Note: the PDK is modified. The flow below ran on IHP SG13G2 with a modified .lib file, in which the cells' delays, pin capacitances and power were randomly rescaled. The results are therefore not those of the original IHP SG13G2. The other PDK files (.lef, .gds, wire RC) are unchanged.

==> src/rtl/pr_arb_pkg.sv <==
// Shared types and default constants for the priority arbiter.
package pr_arb_pkg;

    typedef enum logic [1:0] {
        IDLE  = 2'd0,
        GRANT = 2'd1,
        GAP   = 2'd2
    } arb_state_t;

    localparam int N_REQ_DEF    = 8;
    localparam int MAX_HOLD_DEF = 16;

endpackage

==> src/rtl/pr_enc_core.sv <==
// MSB-first priority encoder: returns the highest set index of vec and
// whether any bit was set at all.
module pr_enc_core
    import pr_arb_pkg::*;
#(
    parameter int N   = N_REQ_DEF,
    parameter int IDW = $clog2(N)
) (
    input  logic [N-1:0]   vec,
    output logic [IDW-1:0] idx,
    output logic           any_valid
);

    // Ascending scan so the last (highest) set bit overwrites lower ones.
    always_comb begin
        idx       = '0;
        any_valid = 1'b0;
        for (int i = 0; i < N; i++) begin
            if (vec[i]) begin
                idx       = IDW'(i);
                any_valid = 1'b1;
            end
        end
    end

endmodule

==> src/rtl/pr_arbiter.sv <==
// Non-preemptive priority arbiter, highest requester index wins, with a
// one-cycle turnaround gap after every grant.
// Optional: define GRANT_TIMEOUT_EN to force-revoke grants held MAX_HOLD cycles.
module pr_arbiter
    import pr_arb_pkg::*;
#(
    parameter int N_REQ    = N_REQ_DEF,
    parameter int IDW      = $clog2(N_REQ),
    parameter int MAX_HOLD = MAX_HOLD_DEF
) (
    input  logic             clk,
    input  logic             rst,
    input  logic             en,
    input  logic [N_REQ-1:0] req,
    input  logic             done,
    output logic [N_REQ-1:0] gnt,
    output logic [IDW-1:0]   gnt_id,
    output logic             gnt_valid,
    output logic             busy,
    output logic             timeout
);

    if (MAX_HOLD < 2) begin : g_bad_hold
        $error("pr_arbiter: MAX_HOLD must be >= 2");
    end

    arb_state_t       state, state_nxt;
    logic [N_REQ-1:0] gnt_nxt;
    logic [IDW-1:0]   gnt_id_nxt;
    logic             gnt_valid_nxt, busy_nxt;
    logic [IDW-1:0]   win_id;
    logic             win_any;
    logic             release_now;

    pr_enc_core #(.N(N_REQ), .IDW(IDW)) u_enc (
        .vec       (req),
        .idx       (win_id),
        .any_valid (win_any)
    );

    // Owner gives up the resource by pulsing done or dropping its request.
    assign release_now = done || !req[gnt_id];

`ifdef GRANT_TIMEOUT_EN
    localparam int CW = $clog2(MAX_HOLD + 1);
    logic [CW-1:0] hold_cnt, hold_cnt_nxt;
    logic          timeout_nxt;
`endif

    // Next-state and next-output logic; everything holds unless a state acts.
    always_comb begin
        state_nxt     = state;
        gnt_nxt       = gnt;
        gnt_id_nxt    = gnt_id;
        gnt_valid_nxt = gnt_valid;
        busy_nxt      = busy;
`ifdef GRANT_TIMEOUT_EN
        hold_cnt_nxt  = hold_cnt;
        timeout_nxt   = 1'b0;
`endif
        case (state)
            IDLE: begin
                if (en && win_any) begin
                    state_nxt          = GRANT;
                    gnt_nxt            = '0;
                    gnt_nxt[win_id]    = 1'b1;
                    gnt_id_nxt         = win_id;
                    gnt_valid_nxt      = 1'b1;
                    busy_nxt           = 1'b1;
`ifdef GRANT_TIMEOUT_EN
                    hold_cnt_nxt       = '0;
`endif
                end
            end
            GRANT: begin
                if (release_now) begin
                    state_nxt     = GAP;
                    gnt_nxt       = '0;
                    gnt_valid_nxt = 1'b0;
`ifdef GRANT_TIMEOUT_EN
                end else if (hold_cnt == CW'(MAX_HOLD - 1)) begin
                    // Limit hit without a release this cycle: revoke.
                    state_nxt     = GAP;
                    gnt_nxt       = '0;
                    gnt_valid_nxt = 1'b0;
                    timeout_nxt   = 1'b1;
                end else begin
                    hold_cnt_nxt  = hold_cnt + 1'b1;
`endif
                end
            end
            GAP: begin
                state_nxt = IDLE;
                busy_nxt  = 1'b0;
            end
            default: begin
                state_nxt     = IDLE;
                gnt_nxt       = '0;
                gnt_valid_nxt = 1'b0;
                busy_nxt      = 1'b0;
            end
        endcase
    end

    // State and registered outputs; reset drops any grant immediately.
    always_ff @(posedge clk or posedge rst) begin
        if (rst) begin
            state     <= IDLE;
            gnt       <= '0;
            gnt_id    <= '0;
            gnt_valid <= 1'b0;
            busy      <= 1'b0;
        end else begin
            state     <= state_nxt;
            gnt       <= gnt_nxt;
            gnt_id    <= gnt_id_nxt;
            gnt_valid <= gnt_valid_nxt;
            busy      <= busy_nxt;
        end
    end

`ifdef GRANT_TIMEOUT_EN
    // Hold counter and the one-cycle revoke pulse.
    always_ff @(posedge clk or posedge rst) begin
        if (rst) begin
            hold_cnt <= '0;
            timeout  <= 1'b0;
        end else begin
            hold_cnt <= hold_cnt_nxt;
            timeout  <= timeout_nxt;
        end
    end
`else
    assign timeout = 1'b0;
`endif

endmodule

==> config.mk <==
export PLATFORM = ihp-sg13g2
export DESIGN_NAME = pr_arbiter
export DESIGN_NICKNAME = d
export VERILOG_FILES = /design/src/rtl/pr_arb_pkg.sv /design/src/rtl/pr_enc_core.sv /design/src/rtl/pr_arbiter.sv
export SDC_FILE = /design/constraint.sdc
export NUM_CORES = 1
export LEC_CHECK = 0
export ABC_AREA = 1
export BUFFER_PORTS_ARGS = -buffer_cell sg13g2_buf_2
export CAP_MARGIN = 25
export CORE_MARGIN = 18
export CORE_UTILIZATION = 40
export DETAILED_ROUTE_END_ITERATION = 10
export GPL_TIMING_DRIVEN = 0
export LIB_FILES = /design/modified/sg13g2_stdcell_typ_1p20V_25C.lib
export MAX_ROUTING_LAYER = Metal4
export PLACE_DENSITY = 0.66
export REMOVE_ABC_BUFFERS = 1
export SLEW_MARGIN = 25
export SYNTH_ARGS = -nofsm -noshare
export SYNTH_HDL_FRONTEND = slang
export SYNTH_HIERARCHICAL = 1
export SYNTH_SLANG_ARGS = --single-unit
==> constraint.sdc <==
create_clock -name clk -period 1.81 [get_ports clk]
set_input_delay 0.0905 -clock clk [delete_from_list [all_inputs] [get_ports clk]]
set_output_delay 0.0905 -clock clk [all_outputs]
set_load 0.01 [all_outputs]
==> ihp-sg13g2_excerpts/config.mk <==
# Excerpt of ihp-sg13g2/config.mk
# A value set with ?= is a default, which the design's own settings replace.
export DONT_USE_CELLS += \
sg13g2_lgcp_1 \
sg13g2_sighold \
sg13g2_slgcp_1 \
sg13g2_dfrbp_2
export MIN_ROUTING_LAYER    ?= Metal2
export MAX_ROUTING_LAYER    ?= Metal5
==> ihp-sg13g2_excerpts/tech.lef <==
# Excerpt of ihp-sg13g2/lef/sg13g2_tech.lef
LAYER Metal2
  TYPE ROUTING ;
  DIRECTION VERTICAL ;
  PITCH 0.48 ;
  WIDTH 0.20 ;
END Metal2
LAYER Metal3
  TYPE ROUTING ;
  DIRECTION HORIZONTAL ;
  PITCH 0.42 ;
  WIDTH 0.20 ;
END Metal3
LAYER Metal4
  TYPE ROUTING ;
  DIRECTION VERTICAL ;
  PITCH 0.48 ;
  WIDTH 0.20 ;
END Metal4
LAYER Metal5
  TYPE ROUTING ;
  DIRECTION HORIZONTAL ;
  PITCH 0.42 ;
  WIDTH 0.20 ;
END Metal5
# Excerpt of ihp-sg13g2/lef/sg13g2_stdcell.lef
SITE CoreSite
  CLASS CORE ;
  SIZE 0.48 BY 3.78 ;
END CoreSite
==> ihp-sg13g2_excerpts/setRC.tcl <==
# Excerpt of ihp-sg13g2/setRC.tcl
# Resistance in kohm and capacitance in pF, per um of wire. Final timing uses extracted values instead.
set_layer_rc -layer Metal2 -resistance 2.53519E-03 -capacitance 1.69121E-04
set_layer_rc -layer Metal3 -resistance 1.54329E-03 -capacitance 1.82832E-04
set_layer_rc -layer Metal4 -resistance 6.31424E-04 -capacitance 1.66454E-04
set_layer_rc -layer Metal5 -resistance 6.84051E-04 -capacitance 8.57431E-05
set_wire_rc -signal -resistance 2.07259E-03 -capacitance 1.73072E-04
set_wire_rc -clock -resistance 2.48603E-03 -capacitance 1.44812E-04
==> ihp-sg13g2_excerpts/modified/cells.lib <==
/* modified .lib: these are not the original PDK's values */
/* An excerpt, not the whole library; the values are the modified ones that the flow read. It holds,
   for a selection of cell families, the type with the most instances after synthesis of the first
   run. Some cells of the worst setup path after layout of the first run are included. Delay tables
   are given for some arcs of that path, cut to the rows and columns near its slews and loads.
   Further tables are examples, with their first few index points only. Everything else is left out.
   */
/* /design/modified/sg13g2_stdcell_typ_1p20V_25C.lib (modified) */
library (sg13g2_stdcell_typ_1p20V_25C) {
  delay_model : table_lookup;
  capacitive_load_unit (1,pf);
  leakage_power_unit : "1pW";
  time_unit : "1ns";
  voltage_unit : "1V";
  nom_voltage : 1.2;
  power_lut_template (POWER_7x7ds1) {
    variable_1 : input_transition_time;
    variable_2 : total_output_net_capacitance;
  }
  lu_table_template (TIMING_DELAY_7x7ds1) {
    variable_1 : input_net_transition;
    variable_2 : total_output_net_capacitance;
  }
  power_lut_template (passive_POWER_7x1ds1) {
    variable_1 : input_transition_time;
  }
  cell (sg13g2_a21oi_1) {
    area : 9.072;
    cell_leakage_power : 209.493;
    pin (Y) {
      direction : "output";
      function : "!((A1*A2)+B1)";
      internal_power () {
        related_pin : "B1";
        rise_power (POWER_7x7ds1) {
          index_1 ("0.0186, 0.0966");
          index_2 ("0.001, 0.0234, 0.039");
          values ( \
            "0.00271188, 0.00325296, 0.00320304", \
            "0.00264, 0.00295201, 0.00301009" \
          );
        }
      }
    }
    pin (A1) {
      direction : "input";
      capacitance : 0.0029235;
    }
    pin (A2) {
      direction : "input";
      capacitance : 0.00295801;
    }
    pin (B1) {
      direction : "input";
      capacitance : 0.00279194;
    }
  }
  cell (sg13g2_a21oi_2) {
    area : 14.5152;
    pin (Y) {
      direction : "output";
      function : "!((A1*A2)+B1)";
      timing () {
        related_pin : "A1";
        timing_sense : negative_unate;
        timing_type : combinational;
        cell_rise (TIMING_DELAY_7x7ds1) {
          index_1 ("0.0186, 0.0966");
          index_2 ("0.001, 0.0468");
          values ( \
            "0.0465312, 0.194587", \
            "0.0733547, 0.229873" \
          );
        }
      }
    }
    pin (A1) {
      direction : "input";
      capacitance : 0.00563865;
    }
    pin (A2) {
      direction : "input";
      capacitance : 0.00589787;
    }
    pin (B1) {
      direction : "input";
      capacitance : 0.00547091;
    }
  }
  cell (sg13g2_buf_1) {
    area : 7.2576;
    cell_leakage_power : 188.642;
    pin (X) {
      direction : "output";
      function : "A";
    }
    pin (A) {
      direction : "input";
      capacitance : 0.0028066;
    }
  }
  cell (sg13g2_buf_16) {
    area : 45.36;
    pin (X) {
      direction : "output";
      function : "A";
      timing () {
        related_pin : "A";
        timing_sense : positive_unate;
        timing_type : combinational;
        cell_rise (TIMING_DELAY_7x7ds1) {
          index_1 ("0.0186, 0.0966, 0.174");
          index_2 ("0.001, 0.3744, 0.624");
          values ( \
            "0.0996259, 0.231297, 0.309725", \
            "0.166626, 0.300421, 0.378684", \
            "0.210086, 0.34747, 0.425386" \
          );
        }
      }
    }
    pin (A) {
      direction : "input";
      capacitance : 0.0211419;
    }
  }
  cell (sg13g2_dfrbpq_1) {
    area : 48.9888;
    cell_leakage_power : 913.824;
    pin (Q) {
      direction : "output";
      function : "IQ";
    }
    pin (CLK) {
      direction : "input";
      capacitance : 0.00332362;
      internal_power () {
        rise_power (passive_POWER_7x1ds1) {
          index_1 ("0.0186, 0.0966, 0.174");
          values ( \
            "0.00950025, 0.00916803, 0.00919073" \
          );
        }
      }
    }
    pin (D) {
      direction : "input";
      capacitance : 0.00170354;
    }
    pin (RESET_B) {
      direction : "input";
      capacitance : 0.00610399;
    }
    ff (IQ,IQN) {
      clear : "RESET_B'";
      clocked_on : "CLK";
      next_state : "D";
    }
  }
  cell (sg13g2_dfrbpq_2) {
    area : 50.8032;
    pin (Q) {
      direction : "output";
      function : "IQ";
      timing () {
        related_pin : "CLK";
        timing_sense : non_unate;
        timing_type : rising_edge;
        cell_rise (TIMING_DELAY_7x7ds1) {
          index_1 ("0.0186, 0.0966, 0.174");
          index_2 ("0.001, 0.0468, 0.078");
          values ( \
            "0.338308, 0.483275, 0.571264", \
            "0.414157, 0.559106, 0.647028", \
            "0.466044, 0.610961, 0.698801" \
          );
        }
      }
    }
    pin (CLK) {
      direction : "input";
      capacitance : 0.00333487;
    }
    pin (D) {
      direction : "input";
      capacitance : 0.00170794;
    }
    pin (RESET_B) {
      direction : "input";
      capacitance : 0.00615686;
    }
    ff (IQ,IQN) {
      clear : "RESET_B'";
      clocked_on : "CLK";
      next_state : "D";
    }
  }
  cell (sg13g2_inv_1) {
    area : 5.4432;
    cell_leakage_power : 72.4537;
    pin (Y) {
      direction : "output";
      function : "!(A)";
    }
    pin (A) {
      direction : "input";
      capacitance : 0.00260938;
    }
  }
  cell (sg13g2_inv_4) {
    area : 10.8864;
    pin (Y) {
      direction : "output";
      function : "!(A)";
      timing () {
        related_pin : "A";
        timing_sense : negative_unate;
        timing_type : combinational;
        cell_fall (TIMING_DELAY_7x7ds1) {
          index_1 ("0.0186, 0.0966, 0.174, 0.3294, 0.6408");
          index_2 ("0.001, 0.0936, 0.156");
          values ( \
            "0.0283004, 0.125479, 0.186081", \
            "0.0556457, 0.204758, 0.270685", \
            "0.069485, 0.263831, 0.341679", \
            "0.0867474, 0.352272, 0.452532", \
            "0.110127, 0.482612, 0.618443" \
          );
        }
      }
    }
    pin (A) {
      direction : "input";
      capacitance : 0.0102112;
    }
  }
  cell (sg13g2_nand2_2) {
    area : 10.8864;
    pin (Y) {
      direction : "output";
      function : "!(A*B)";
      timing () {
        related_pin : "A";
        timing_sense : negative_unate;
        timing_type : combinational;
        cell_rise (TIMING_DELAY_7x7ds1) {
          index_1 ("0.0186, 0.0966, 0.174");
          index_2 ("0.001, 0.0468");
          values ( \
            "0.0380273, 0.161249", \
            "0.0724877, 0.240595", \
            "0.0891383, 0.303111" \
          );
        }
      }
    }
    pin (A) {
      direction : "input";
      capacitance : 0.00631853;
    }
    pin (B) {
      direction : "input";
      capacitance : 0.00645584;
    }
  }
  cell (sg13g2_nand3_1) {
    area : 9.072;
    cell_leakage_power : 159.548;
    pin (Y) {
      direction : "output";
      function : "!(A*B*C)";
    }
    pin (A) {
      direction : "input";
      capacitance : 0.00325414;
    }
    pin (B) {
      direction : "input";
      capacitance : 0.00340072;
    }
    pin (C) {
      direction : "input";
      capacitance : 0.00336646;
    }
  }
  cell (sg13g2_nor2_1) {
    area : 7.2576;
    cell_leakage_power : 145.116;
    pin (Y) {
      direction : "output";
      function : "!(A+B)";
      internal_power () {
        related_pin : "B";
        rise_power (POWER_7x7ds1) {
          index_1 ("0.0186, 0.0966, 0.174");
          index_2 ("0.001, 0.0234");
          values ( \
            "0.00249055, 0.00295639", \
            "0.00239755, 0.00267397", \
            "0.00256935, 0.00264931" \
          );
        }
      }
    }
    pin (A) {
      direction : "input";
      capacitance : 0.00294946;
    }
    pin (B) {
      direction : "input";
      capacitance : 0.00283149;
    }
  }
  cell (sg13g2_nor2_2) {
    area : 10.8864;
    pin (Y) {
      direction : "output";
      function : "!(A+B)";
      timing () {
        related_pin : "B";
        timing_sense : negative_unate;
        timing_type : combinational;
        cell_fall (TIMING_DELAY_7x7ds1) {
          index_1 ("0.0186, 0.0966");
          index_2 ("0.001, 0.0234, 0.039");
          values ( \
            "0.0272648, 0.0657024, 0.0897758", \
            "0.053314, 0.120129, 0.151027" \
          );
        }
      }
    }
    pin (A) {
      direction : "input";
      capacitance : 0.00562922;
    }
    pin (B) {
      direction : "input";
      capacitance : 0.00543619;
    }
  }
  cell (sg13g2_o21ai_1) {
    area : 9.072;
    cell_leakage_power : 165.898;
    pin (Y) {
      direction : "output";
      function : "!((A1+A2)*B1)";
      timing () {
        related_pin : "A1";
        timing_sense : negative_unate;
        timing_type : combinational;
        cell_rise (TIMING_DELAY_7x7ds1) {
          index_1 ("0.0186, 0.0966, 0.174");
          index_2 ("0.001, 0.0234, 0.039");
          values ( \
            "0.0835519, 0.279534, 0.41373", \
            "0.119185, 0.32004, 0.45459", \
            "0.142355, 0.354706, 0.489749" \
          );
        }
      }
    }
    pin (A1) {
      direction : "input";
      capacitance : 0.00445045;
    }
    pin (A2) {
      direction : "input";
      capacitance : 0.00440959;
    }
    pin (B1) {
      direction : "input";
      capacitance : 0.00423671;
    }
  }
  cell (sg13g2_tielo) {
    area : 7.2576;
    cell_leakage_power : 80.4087;
    pin (L_LO) {
      direction : "output";
      function : "0";
    }
  }
}
# results with the modified .lib
[After elaboration in Yosys (flattened, before gate mapping)]
Cells that the tools add are included.
Word-level totals
  register bits after elaboration: 15
  bits in latches: 0
  memory bits (writable): 0
  ROM bits: 0
  output and inout bits: 14
  word-level logic and storage cells: 52
  memories kept: 0
Cells by class
  add/sub/neg operators: 0
  multiply operators: 0
  divide/modulo/power cells: 0
  order comparisons: 3
  equality and inequality tests: 4
  shift-type cells: 0
  multiplexer cells: 29
  bitwise gates (word level): 2
  reductions and logical operators: 9
Operator list (number)
  $pmux W8 S3: 1
  $mux W8: 2
  $mux W1: 13
  $mux W3: 4
  $lt A3 B4 Y1 const B: 2
  $mux W2: 4
  $reduce_and A2 Y1: 3
  $ne A2 B2 Y1 const B: 2
  $pmux W2 S2: 1
  $bmux W1 S3: 1
  $demux W1 S3: 1
  $ge A3 B1 Y1 const B: 1
  $pmux W1 S3: 1
  $reduce_and A3 Y1: 1
  $eq A2 B1 Y1 const B: 1
  $eq A2 B2 Y1 const B: 1
  $logic_and A1 B1 Y1: 2
  $logic_not A2 Y1: 1
  $not A1 Y1: 2
  $pmux W1 S2: 1
  $logic_not A1 Y1: 1
  $logic_or A1 B1 Y1: 1

[Logic depth before layout (Yosys ltp)]
Gate-level depths: netlist of the first run.
  depth in word-level cells: 13
  mapped depth: 9

[Cells and area by module]
The synthesis of the first run kept the hierarchy.
By module, submodules not included
  pr_arbiter: times used 1, cells each 94, area each 1402.5 um2, sequential area each 734.8 um2
  pr_enc_core: times used 1, cells each 17, area each 136.1 um2, sequential area each 0.0 um2

[Worst setup path before layout of the first run]
Ideal clock, no wire load.
  path kind: reg-to-reg
  start: register gnt_id[0]
  end: register gnt[5]
  library setup time: 257 ps
  arrival: 1518 ps
  path slack: 36 ps
  stages on the path, launching flop included: 10
  path buffers: 1
  clock period less this slack: 1774 ps
  cells stage by stage: dfrbpq_1 -> inv_4 -> nand2_2 -> nand2_2 -> a21oi_2 -> inv_2 -> a21oi_2 -> buf_8 -> nor2_2 -> a21oi_2
On the way
  longest elaborated chain between the ends: 6
RTL lines
  start: declaration: RTL line pr_arbiter.sv:17  | output logic [IDW-1:0] gnt_id,
  start signal: assignment: RTL line pr_arbiter.sv:116  | gnt_id <= gnt_id_nxt;
  $bmux W1 S3: RTL line pr_arbiter.sv:42  | assign release_now = done || !req[gnt_id];
  $mux W1 (implied by the code): RTL line pr_arbiter.sv:42
  $logic_not A1 Y1: RTL line pr_arbiter.sv:42
  $logic_or A1 B1 Y1: RTL line pr_arbiter.sv:42
  $ne A2 B2 Y1 (no line)
  $reduce_and A3 Y1 (no line)
  end signal: assignment: RTL line pr_arbiter.sv:115  | gnt <= gnt_nxt;
  end: declaration: RTL line pr_arbiter.sv:16  | output logic [N_REQ-1:0] gnt,
Every way passes these cells. The select of a mux whose other input is x is not followed.
A chain may end at the register's enable or synchronous reset.

[Worst setup path in the final report of the first run]
  start: register gnt_id[0]
  end: register gnt[2]
The elaborated chain is that of the path after synthesis.

[The excerpt's cells in the synthesized netlist of the first run]
Cells by type
  a21oi_1: number 20, total area 181.4 um2
  inv_1: number 20, total area 108.9 um2
  nor2_1: number 16, total area 116.1 um2
  dfrbpq_1: number 15, total area 734.8 um2
  nand3_1: number 9, total area 81.6 um2
  a21oi_2: number 4, total area 58.1 um2
  nand2_2: number 3, total area 32.7 um2
  nor2_2: number 3, total area 32.7 um2
  o21ai_1: number 3, total area 27.2 um2
  buf_1: number 2, total area 14.5 um2
  inv_4: number 1, total area 10.9 um2
  tielo: number 1, total area 7.3 um2
  types not in the excerpt (5): number 14, total area 132.5 um2
  all cells: number 111, total area 1538.6 um2

[Cell delays on the worst setup path of the routed design of the first run]
With extracted wires. A load is pins plus wire; the timer also models wire resistance, so a delay can differ from the table's value at that load.
Start of the path
  path kind: reg-to-reg
  clock arrival at the launching flip-flop: 0.3874 ns
Arcs
  dfrbpq_2: pins CLK->Q, edge in and out rise->rise, input wire delay 0.0000 ns, input slew 0.1138 ns, output load 0.0446 pF, arc delay 0.5635 ns
  inv_4: pins A->Y, edge in and out rise->fall, input wire delay 0.0002 ns, input slew 0.2019 ns, output load 0.0183 pF, arc delay 0.1112 ns
  nand2_2: pins A->Y, edge in and out fall->rise, input wire delay 0.0002 ns, input slew 0.0799 ns, output load 0.0074 pF, arc delay 0.0871 ns
  nand2_2: pins A->Y, edge in and out rise->fall, input wire delay 0.0000 ns, input slew 0.0673 ns, output load 0.0078 pF, arc delay 0.1073 ns
  a21oi_2: pins A1->Y, edge in and out fall->rise, input wire delay 0.0001 ns, input slew 0.0820 ns, output load 0.0110 pF, arc delay 0.1022 ns
  inv_4: pins A->Y, edge in and out rise->fall, input wire delay 0.0001 ns, input slew 0.0900 ns, output load 0.0119 pF, arc delay 0.0703 ns
  a21oi_2: pins A1->Y, edge in and out fall->rise, input wire delay 0.0001 ns, input slew 0.0462 ns, output load 0.0157 pF, arc delay 0.1043 ns
  buf_8: pins A->X, edge in and out rise->rise, input wire delay 0.0002 ns, input slew 0.1032 ns, output load 0.0491 pF, arc delay 0.2044 ns
  buf_16: pins A->X, edge in and out rise->rise, input wire delay 0.0006 ns, input slew 0.0704 ns, output load 0.0485 pF, arc delay 0.1609 ns
  nor2_2: pins B->Y, edge in and out rise->fall, input wire delay 0.0003 ns, input slew 0.0493 ns, output load 0.0041 pF, arc delay 0.0444 ns
  a21oi_1: pins B1->Y, edge in and out fall->rise, input wire delay 0.0000 ns, input slew 0.0487 ns, output load 0.0031 pF, arc delay 0.0738 ns
End of the path
  arrival: 2.0186 ns
  required time: 1.9382 ns
  path slack: -0.0804 ns

# results with the modified .lib
==> impl_metrics.env, run 1 <==
export IMPL_reg2reg_to="gnt[2]"
export IMPL_core_mm2=0.00372
export IMPL_wl_metal3_um=1140
export IMPL_r2r_start="gnt_id[0]"
export IMPL_highest_layer="Metal4"
export IMPL_vdd_drop_max_mv=3.12
export IMPL_drv_fanout=0
export IMPL_violations="negative setup slack"
export IMPL_r2r_cells=10
export IMPL_avgSynthCellArea_um2=13.9
export IMPL_hp_class="input pin to flop"
export IMPL_antenna_found_initial=0
export IMPL_synth_warning_count=4
export IMPL_cts_sinks=15
export IMPL_synthDistinctLibCells=17
export IMPL_port_buffers=24
export IMPL_design_area_mm2=0.00195
export IMPL_crit_arrival_ps=2020
export IMPL_fin_crit_ps=1890
export IMPL_startpoint="gnt_id[0]"
export IMPL_synth_area_top_cells="dfrbpq_1 (48%), a21oi_1 (12%), nor2_1 (7.5%)"
export IMPL_rsz0062_at_grt="true"
export IMPL_period_share_pct=104
export IMPL_crit_type="flop to flop"
export IMPL_outcome="complete, but fails checks"
export IMPL_relSlewSlack_pct=81.2
export IMPL_die_h_um=98.0
export IMPL_finalNetCount=162
export IMPL_required_ps=1940
export IMPL_post_dp_hpwl_um=2310
export IMPL_wl_per_cell_um=19.9
export IMPL_first_global_vias=842
export IMPL_synthXorXnorAreaFrac_pct=0
export IMPL_place_area_mm2=0.00175
export IMPL_track_usage_pct=6.82
export IMPL_final_fill_count=233
export IMPL_critPathMaxFanout=8
export IMPL_synth_area_mux_share_pct=0
export IMPL_dr_wl_metal4_um=9
export IMPL_die_area_mm2=0.00961
export IMPL_slew_viol_final=0
export IMPL_gp_congestion=0.567
export IMPL_post_drt_via_cell_ratio=5.17
export IMPL_final_setup_worst_slack_ps=-80.4
export IMPL_grt_pass1_wl_um=4960
export IMPL_path_clk_slew_ps=110
export IMPL_hold_viol=0
export IMPL_synthToLayoutAreaGrowth_pct=27.0
export IMPL_fmax_mhz=529
export IMPL_max_slew_worst_pin_slew_ps=470
export IMPL_grt_max_degree=9
export IMPL_synth_top_cell_area_share_pct=47.8
export IMPL_first_pass_iters=4
export IMPL_pin_count=26
export IMPL_drtIter0Drc=26
export IMPL_die_width_um=98.0
export IMPL_p_total_w=0.00130
export IMPL_worstSetupStartpointType="flop"
export IMPL_ys_ff_latch=15
export IMPL_worstSetupEndpoint="gnt[2]"
export IMPL_synth_comb_area_leader="simple AND/OR/NAND/NOR gates"
export IMPL_cts_root_buffer="buf_2"
export IMPL_wl_metal2_um=1810
export IMPL_cap_violations=0
export IMPL_numCtsBuffers=5
export IMPL_drive_gt1_share_pct=37.6
export IMPL_power_leakage_nw=173
export IMPL_syn_area_mm2=0.00154
export IMPL_num_vias=770
export IMPL_yosys_area_share_simple_pct=22.8
export IMPL_drc=0
export IMPL_finClkSkew_ps=20.7
export IMPL_ff2ff_setup_slack_ps=-80
export IMPL_routed_wl_um=2960
export IMPL_htree_levels=2
export IMPL_synth_seq_area_share_pct=47.8
export IMPL_powerDensity_mw_per_mm2=668
export IMPL_synth_cells=111
export IMPL_cts_tree="built"
export IMPL_clkLatencyLatePin_ps=390
export IMPL_rows=16
export IMPL_initial_core_util_pct=41.4
export IMPL_tap_cells=0
export IMPL_synth_compound_area_share_pct=17.3
export IMPL_end_kind="flop"
export IMPL_yosys_area_top_type="dfrbpq_1"
export IMPL_clk_path_buf_depth=2
export IMPL_ant_nets=0
export IMPL_setup_violations_final=6
export IMPL_antennaDiodeCount=0
export IMPL_overflow=0
[logic make-up after synthesis]
family / count (synthesis)
DFF: 15
other: 1
buffers and inverters: 27
and+or+nand+nor: 41
AOI/OAI and AO/OA: 27
[synthesized netlist by cell type]
cell type and instances:
inv_2 3, nor2_2 3, nand4_1 1, buf_1 2
inv_1 20, dfrbpq_1 15, a21oi_2 4, o21ai_1 3
nand3_1 9, buf_8 1, inv_4 1, nand2_1 3
nor2_1 16, nand2_2 3, nor2b_1 6, tielo 1
a21oi_1 20
[worst max-delay path, cell delays in order (launching register included)]
cell and delay [ps]:
dfrbpq_2 560, inv_4 110, nand2_2 90, nand2_2 110
a21oi_2 100, inv_4 70, a21oi_2 100, buf_8 200
buf_16 160, nor2_2 40, a21oi_1 70
[power by group]
group	internal [W]	switching, W	total (W)
combinational	0.000261	0.000269	0.000529
clock	0.0000651	0.0000874	0.000153
sequential	0.000552	0.0000714	0.000623
total	0.000877	0.000427	0.00130
[repair_timing]
| item | in CTS | in global routing |
|---|---|---|
| endpoints found under the setup margin | 10 | 9 |
| hold buffers | 0 | 0 |
| resized for setup | 16 | 0 |
| hold endpoints to repair | 0 | 0 |
| setup buffers | 5 | 2 |
| pin swaps | 3 | 1 |
[stage by stage]
| stage | instances | hold slack (ps) | setup TNS [ps] | worst slack, ps | utilization (%) |
|---|---|---|---|---|---|
| 2_1_floorplan | 108 | 397 | 0 | 122 | - |
| 3_3_place_gp | 132 | 552 | -255 | -44.5 | 46.2 |
| 3_5_place_dp | 136 | 554 | -3070 | -579 | 47.0 |
| 4_1_cts | 147 | 178 | -465 | -110 | 52.2 |
| 5_1_grt | 149 | 229 | -1280 | -213 | 52.6 |
| 6_report | 149 | 194 | -335 | -80.4 | 52.6 |
[how the worst min path moves through the flow]
stage                       from  depth (start not counted)  slack [ps]   endpoint
final                     req[6]                          4         190  gnt_id[0]
after global routing      req[6]                          4         230  gnt_id[0]
after CTS                 req[6]                          4         180  gnt_id[0]
after detailed placement  gnt[7]                          2         550     gnt[7]
after global placement    gnt[3]                          2         550     gnt[3]
after floorplan           req[6]                          3         400  gnt_id[0]
[per-layer routing]
layer | GRT usage, % | vias to the layer above
Metal5 | - | -
Metal4 | 0 | 0
Metal3 | 7.00 | 4
Metal2 | 13.4 | 325
Metal1 | - | 441
[sequential cells by signal (all words and copies together) (netlist names)]
signal,cells
state,2
busy,1
gnt_valid,1
gnt_id,3
gnt,8
[area by class of cell]
class | instances | area, um^2 | share of cell area (%)
Sequential cell | 15 | 737 | 37.7
Multi-Input combinational cell | 68 | 651 | 33.3
Timing Repair Buffer | 35 | 359 | 18.4
Inverter | 24 | 145 | 7.43
Clock buffer | 6 | 54.4 | 2.79
Tie cell | 1 | 7.26 | 0.371
[layout by cell type (no fill, tap or decap), types with 2 or more instances in the layout]
master / instances
inv_2: 2
nand2_1: 2
nor2_1: 12
buf_1: 8
nand3_1: 9
inv_4: 2
nand2_2: 4
a21oi_2: 7
o21ai_1: 3
nor2_2: 7
buf_2: 30
inv_1: 20
nor2b_1: 6
dfrbpq_1: 14
a21oi_1: 17
Power figures use the tool's default switching activity.
==> run 2: changes to the inputs <==
--- a/config.mk
+++ b/config.mk
@@ -5,19 +5,19 @@
 export SDC_FILE = /design/constraint.sdc
 export NUM_CORES = 1
 export LEC_CHECK = 0
-export ABC_AREA = 1
+export ABC_CLOCK_PERIOD_IN_PS = 1810
 export BUFFER_PORTS_ARGS = -buffer_cell sg13g2_buf_2
 export CAP_MARGIN = 25
-export CORE_MARGIN = 18
-export CORE_UTILIZATION = 40
+export CORE_AREA = 18 18 81 84
 export DETAILED_ROUTE_END_ITERATION = 10
+export DIE_AREA = 0 0 99 102
 export GPL_TIMING_DRIVEN = 0
 export LIB_FILES = /design/modified/sg13g2_stdcell_typ_1p20V_25C.lib
 export MAX_ROUTING_LAYER = Metal4
-export PLACE_DENSITY = 0.66
 export REMOVE_ABC_BUFFERS = 1
 export SLEW_MARGIN = 25
 export SYNTH_ARGS = -nofsm -noshare
 export SYNTH_HDL_FRONTEND = slang
 export SYNTH_HIERARCHICAL = 1
 export SYNTH_SLANG_ARGS = --single-unit
+export TNS_END_PERCENT = 10
# results with the modified .lib
==> impl_metrics.env, run 2 <==
export IMPL_synthToLayoutAreaGrowth_pct=23.8
export IMPL_vdd_drop_max_mv=3.55
export IMPL_violations="negative setup slack"
export IMPL_crit_top_cell="buf_8"
export IMPL_ant_nets=0
export IMPL_ys_ff_latch=15
export IMPL_synth_warning_count=4
export IMPL_synth_cells=82
export IMPL_core_mm2=0.00401
export IMPL_initial_core_util_pct=36.3
export IMPL_ff2ff_setup_slack_ps=-210
export IMPL_yosys_area_top_type="dfrbpq_1"
export IMPL_wl_per_cell_um=22.7
export IMPL_place_area_mm2=0.00166
export IMPL_numCtsBuffers=5
export IMPL_cts_hold_buf=0
export IMPL_post_place_cells=107
export IMPL_post_dp_hpwl_um=2110
export IMPL_finalNetCount=131
export IMPL_drv_fanout=0
export IMPL_layout_top_registers="gnt: 8 flops, gnt_id: 3 flops, state: 2 flops"
export IMPL_design_area_mm2=0.00180
export IMPL_powerDensity_mw_per_mm2=614
export IMPL_synthFlopType="dfrbpq_1"
export IMPL_antenna_found_initial=0
export IMPL_crit_path_max_incr_delay_ps=470
export IMPL_worstSetupStartpointType="flop"
export IMPL_cts_sinks=15
export IMPL_path_depth=7
export IMPL_rsz0062_at_grt="true"
export IMPL_final_setup_tns_ps=-1920
export IMPL_die_area_mm2=0.0101
export IMPL_syn_area_mm2=0.00146
export IMPL_drc=0
export IMPL_startpoint="gnt_id[1]"
export IMPL_end_kind="flop"
export IMPL_port_buffers=24
export IMPL_cap_violations=0
export IMPL_num_vias=639
export IMPL_whs_ps=95.8
export IMPL_grt_max_degree=9
export IMPL_yosysMostFrequentCell="dfrbpq_1"
export IMPL_synthDistinctLibCells=24
export IMPL_final_setup_worst_slack_ps=-211
export IMPL_first_global_vias=622
export IMPL_slew_viol_final=0
export IMPL_final_cells=118
export IMPL_finClkSkew_ps=19.1
export IMPL_layout_common_cells="buf_2 (30), dfrbpq_1 (13), mux2_1 (11)"
export IMPL_slowest_stage="dfrbpq_2"
export IMPL_die_h_um=102
export IMPL_final_core_util_pct=44.9
export IMPL_antennaDiodeCount=0
export IMPL_relSlewSlack_pct=75.9
export IMPL_required_ps=1960
export IMPL_first_pass_iters=4
export IMPL_clk_path_buf_depth=2
export IMPL_largest_register_ffs=8
export IMPL_crit_arrival_ps=2170
export IMPL_avgSynthCellArea_um2=17.7
export IMPL_period_share_pct=112
export IMPL_post_drt_via_cell_ratio=5.42
export IMPL_critPathBufInv=2
export IMPL_drtIter0Drc=33
export IMPL_crit_type="flop to flop"
export IMPL_clkLatencyLatePin_ps=380
export IMPL_hold_viol=0
export IMPL_final_common_cell="buf_2"
export IMPL_fmax_mhz=495
export IMPL_tap_cells=0
export IMPL_hp_class="input pin to flop"
export IMPL_cts_tree="built"
export IMPL_die_width_um=99
export IMPL_regMostFlops="gnt"
export IMPL_fin_crit_ps=2020
export IMPL_path_clk_slew_ps=110
export IMPL_crit_chain="buf_8, nand2b_1, and4_1, a221oi_1, a22oi_1, buf_8, mux2_1"
export IMPL_outcome="complete, but fails checks"
export IMPL_overflow=0
export IMPL_rows=17
export IMPL_drive_gt1_share_pct=33.9
export IMPL_r2r_start="gnt_id[1]"
export IMPL_gp_congestion=0.582
export IMPL_synth_area_top_cells="dfrbpq_1 (51%), mux2_1 (14%), nor2_1 (4.0%)"
export IMPL_max_slew_worst_pin_slew_ps=604
export IMPL_critical_path_top_delay_family="flip-flops"
export IMPL_routed_wl_um=2670
export IMPL_worstSetupEndpoint="gnt[3]"
export IMPL_grt_pass1_wl_um=4040
export IMPL_reg2reg_to="gnt[3]"
export IMPL_r2r_cells=7
export IMPL_setup_violations_final=10
export IMPL_critPathMaxFanout=8
export IMPL_synth_top_cell_area_share_pct=50.5
export IMPL_htree_levels=2
export IMPL_power_leakage_nw=211
export IMPL_synth_seq_area_share_pct=50.5
export IMPL_track_usage_pct=5.27
export IMPL_cts_root_buffer="buf_2"
export IMPL_yosys_top_cells_count="dfrbpq_1 (15), mux2_1 (11), nor2_1 (8)"
export IMPL_pin_count=26
run 2: cell count changes after synthesis, sizes merged, moves of 2 or more:
cell    before  now
nand2b       0    6
nand3        9    1
inv         24    6
nor2        19    8
nor3         0    5
nor2b        6    4
mux2         0   12
a21oi       24    5
run 2: cells by family after synthesis:
group | Yosys count | share of synthesized area (%)
AO/OA/AOI/OAI | 10 | 6.73
AND/OR/NAND/NOR | 35 | 22.3
multiplexers | 12 | 15.1
flip-flops | 15 | 50.5
other | 1 | 0.499
buffers and inverters | 9 | 4.86
run 2: how the worst min path moves through the flow:
stage	depth (start not counted)	from	slack (ps)	end
finish	3	done	100	state[1]
global route	3	done	80	state[1]
CTS	3	done	80	state[1]
detailed placement	3	done	470	state[1]
global placement	3	done	480	state[1]
floorplan	2	done	320	state[1]
run 2: area by class of cell:
type | count | area, um^2
Sequential cell | 15 | 738
Multi-Input combinational cell | 57 | 653
Tie cell | 1 | 7.26
Clock buffer | 6 | 54.4
Inverter | 6 | 32.7
Fill cell | 247 | 2210
Timing Repair Buffer | 33 | 316
run 2: routing by layer:
metal | track usage [%] | vias up | wire [um]
Metal3 | 5.17 | 7 | 1030
Metal5 | - | - | 0
Metal2 | 10.7 | 272 | 1610
Metal1 | - | 360 | -
Metal4 | 0 | 0 | 32
run 2: power breakdown:
part           internal [W]  switching [W]  total [W]
registers          0.000490      0.0000464   0.000537
clock network     0.0000650      0.0000831   0.000148
logic              0.000241       0.000180   0.000422
run 2: through the flow:
stage               worst slack, ps  total power [W]
floorplan                      -213         0.000777
global placement               -382         0.000887
detailed placement             -622         0.000899
CTS                            -201          0.00110
global route                   -289          0.00117
finish                         -211          0.00111
run 2: what timing repair did:
item	4_1_cts	5_1_grt
setup endpoints to repair	11	14
pin swaps	2	2
cloned	0	0
gates resized for setup	6	3
setup buffers	5	0
run 2: worst register-to-register path, stage delays in order (launching register included):
cell,delay (ps)
dfrbpq_2,470
buf_8,190
nand2b_1,140
and4_1,280
a221oi_1,80
a22oi_1,190
buf_8,250
mux2_1,200
==> run 3: changes to the inputs <==
--- a/config.mk
+++ b/config.mk
@@ -6,14 +6,13 @@
 export NUM_CORES = 1
 export LEC_CHECK = 0
 export ABC_CLOCK_PERIOD_IN_PS = 1810
-export BUFFER_PORTS_ARGS = -buffer_cell sg13g2_buf_2
+export BUFFER_PORTS_ARGS = -buffer_cell sg13g2_buf_4
 export CAP_MARGIN = 25
 export CORE_AREA = 18 18 81 84
 export DETAILED_ROUTE_END_ITERATION = 10
 export DIE_AREA = 0 0 99 102
 export GPL_TIMING_DRIVEN = 0
 export LIB_FILES = /design/modified/sg13g2_stdcell_typ_1p20V_25C.lib
-export MAX_ROUTING_LAYER = Metal4
 export REMOVE_ABC_BUFFERS = 1
 export SLEW_MARGIN = 25
 export SYNTH_ARGS = -nofsm -noshare
# results with the modified .lib
==> impl_metrics.env, run 3 (synthesis results as in run 2) <==
export IMPL_clkLatencyLatePin_ps=370
export IMPL_power_frac_comb_pct=40.0
export IMPL_crit_type="flop to flop"
export IMPL_critical_path_top_delay_family="flip-flops"
export IMPL_powerDensity_mw_per_mm2=596
export IMPL_drive_gt1_share_pct=34.2
export IMPL_slew_viol_final=0
export IMPL_drtIter0Drc=63
export IMPL_post_drt_via_cell_ratio=5.74
export IMPL_synthToLayoutAreaGrowth_pct=31.9
export IMPL_vdd_drop_max_mv=3.87
export IMPL_final_setup_worst_slack_ps=-219
export IMPL_die_area_mm2=0.0101
export IMPL_whs_ps=103
export IMPL_violations="negative setup slack"
export IMPL_numCtsBuffers=5
export IMPL_hp_start="done"
export IMPL_crit_chain="buf_8, nand2b_1, and4_1, a221oi_1, a22oi_1, buf_8, mux2_1"
export IMPL_path_depth=7
export IMPL_grt_max_degree=9
export IMPL_setup_violations_final=10
export IMPL_fmax_mhz=493
export IMPL_port_buffers=24
export IMPL_largest_register_ffs=8
export IMPL_rows=17
export IMPL_antenna_found_initial=0
export IMPL_seqPwrFrac_pct=47.3
export IMPL_final_common_cell="buf_4"
export IMPL_core_mm2=0.00401
export IMPL_period_share_pct=112
export IMPL_critPathMaxFanout=8
export IMPL_cts_sinks=15
export IMPL_wl_metal3_um=1140
export IMPL_rsz0062_at_grt="true"
export IMPL_drc=0
export IMPL_r2r_cells=7
export IMPL_drv_fanout=0
export IMPL_intPower_w=0.000835
export IMPL_dr_wl_metal4_um=33
export IMPL_holdPathEnd="state[1]"
export IMPL_track_usage_pct=4.27
export IMPL_first_pass_iters=4
export IMPL_die_h_um=102
export IMPL_layout_top_registers="gnt: 8 flops, gnt_id: 3 flops, state: 2 flops"
export IMPL_overflow=0
export IMPL_reg2reg_to="gnt[4]"
export IMPL_initial_core_util_pct=36.3
export IMPL_swShare_pct=26.9
export IMPL_htree_levels=2
export IMPL_max_slew_worst_pin_slew_ps=597
export IMPL_final_core_util_pct=47.9
export IMPL_fin_crit_ps=2030
export IMPL_num_vias=672
export IMPL_place_area_mm2=0.00179
export IMPL_cts_tree="built"
export IMPL_design_area_mm2=0.00192
export IMPL_cts_hold_buf=0
export IMPL_hold_depth=3
export IMPL_ff2ff_setup_slack_ps=-220
export IMPL_crit_arrival_ps=2180
export IMPL_antennaDiodeCount=0
export IMPL_die_width_um=99
export IMPL_power_share_clock_pct=12.7
export IMPL_wl_per_cell_um=23.7
export IMPL_hold_viol=0
export IMPL_clk_path_buf_depth=2
export IMPL_power_leakage_nw=206
export IMPL_layout_common_cells="buf_4 (24), dfrbpq_1 (13), mux2_1 (11)"
export IMPL_pin_count=26
export IMPL_finClkSkew_ps=3.94
export IMPL_wl_metal2_um=1590
export IMPL_routed_wl_um=2770
export IMPL_worstSetupStartpointType="flop"
export IMPL_end_kind="flop"
export IMPL_required_ps=1960
export IMPL_finalNetCount=130
export IMPL_ant_nets=0
export IMPL_slowest_stage="dfrbpq_2"
export IMPL_hp_class="input pin to flop"
export IMPL_dp_slack_ps=-658
export IMPL_r2r_start="gnt_id[1]"
export IMPL_first_global_vias=711
export IMPL_grt_pass1_wl_um=4520
export IMPL_post_dp_hpwl_um=2250
export IMPL_critPathBufInv=2
export IMPL_power_switching_w=0.000308
export IMPL_relSlewSlack_pct=76.2
export IMPL_crit_top_cell="buf_8"
export IMPL_outcome="complete, but fails checks"
export IMPL_path_clk_slew_ps=90
export IMPL_cts_root_buffer="buf_2"
export IMPL_tap_cells=0
export IMPL_regMostFlops="gnt"
export IMPL_gp_congestion=0.470
export IMPL_cap_violations=0
export IMPL_crit_path_max_incr_delay_ps=470
export IMPL_startpoint="gnt_id[1]"
[run 3: worst register-to-register path: cells and delay by family (launching register included)]
kind            cells  stage delay, ps
compound gates      2             280
simple gates        2             420
mux                 1             200
buf+inv             2             440
flops               1             470
[run 3: through the flow]
stage                     power [W]  cells  setup TNS, ps
after floorplan            0.000777     79          -1790
after global placement     0.000932    103          -3980
after detailed placement   0.000941    107          -5740
after CTS                   0.00114    117          -1970
after global routing        0.00121    117          -3180
final                       0.00114    117          -1960
[run 3: power groups by stage]
stage	clock (W)	sequential [W]	combinational, W
after floorplan	0	0.000554	0.000223
after global placement	0	0.000554	0.000378
after detailed placement	0	0.000543	0.000398
after CTS	0.000148	0.000538	0.000455
after global routing	0.000166	0.000549	0.000495
final	0.000146	0.000541	0.000457
[run 3: how the worst max path moves through the flow]
stage / to / slack, ps
2_1_floorplan: gnt[0] / -210
3_3_place_gp: gnt[7] / -430
3_5_place_dp: gnt[0] / -660
4_1_cts: gnt[4] / -220
5_1_grt: gnt[7] / -330
6_report: gnt[4] / -220
[run 3: final cells by class]
class | count | area, um^2
Fill cell | 246 | 2090
Sequential cell | 15 | 738
Multi-Input combinational cell | 57 | 646
Timing Repair Buffer | 32 | 441
Clock buffer | 6 | 54.4
Inverter | 6 | 32.7
Tie cell | 1 | 7.26
[run 3: what timing repair did]
action	CTS	global route
setup buffers	4	0
endpoints found under the setup margin	11	15
pin swaps	2	1
resized for setup	6	3
[run 3: routing by layer]
layer | track usage [%] | share of wire, %
Metal2 | 11.0 | 57
Metal3 | 6.54 | 41
Metal4 | 0 | 1.2
Metal5 | 0 | 0.14
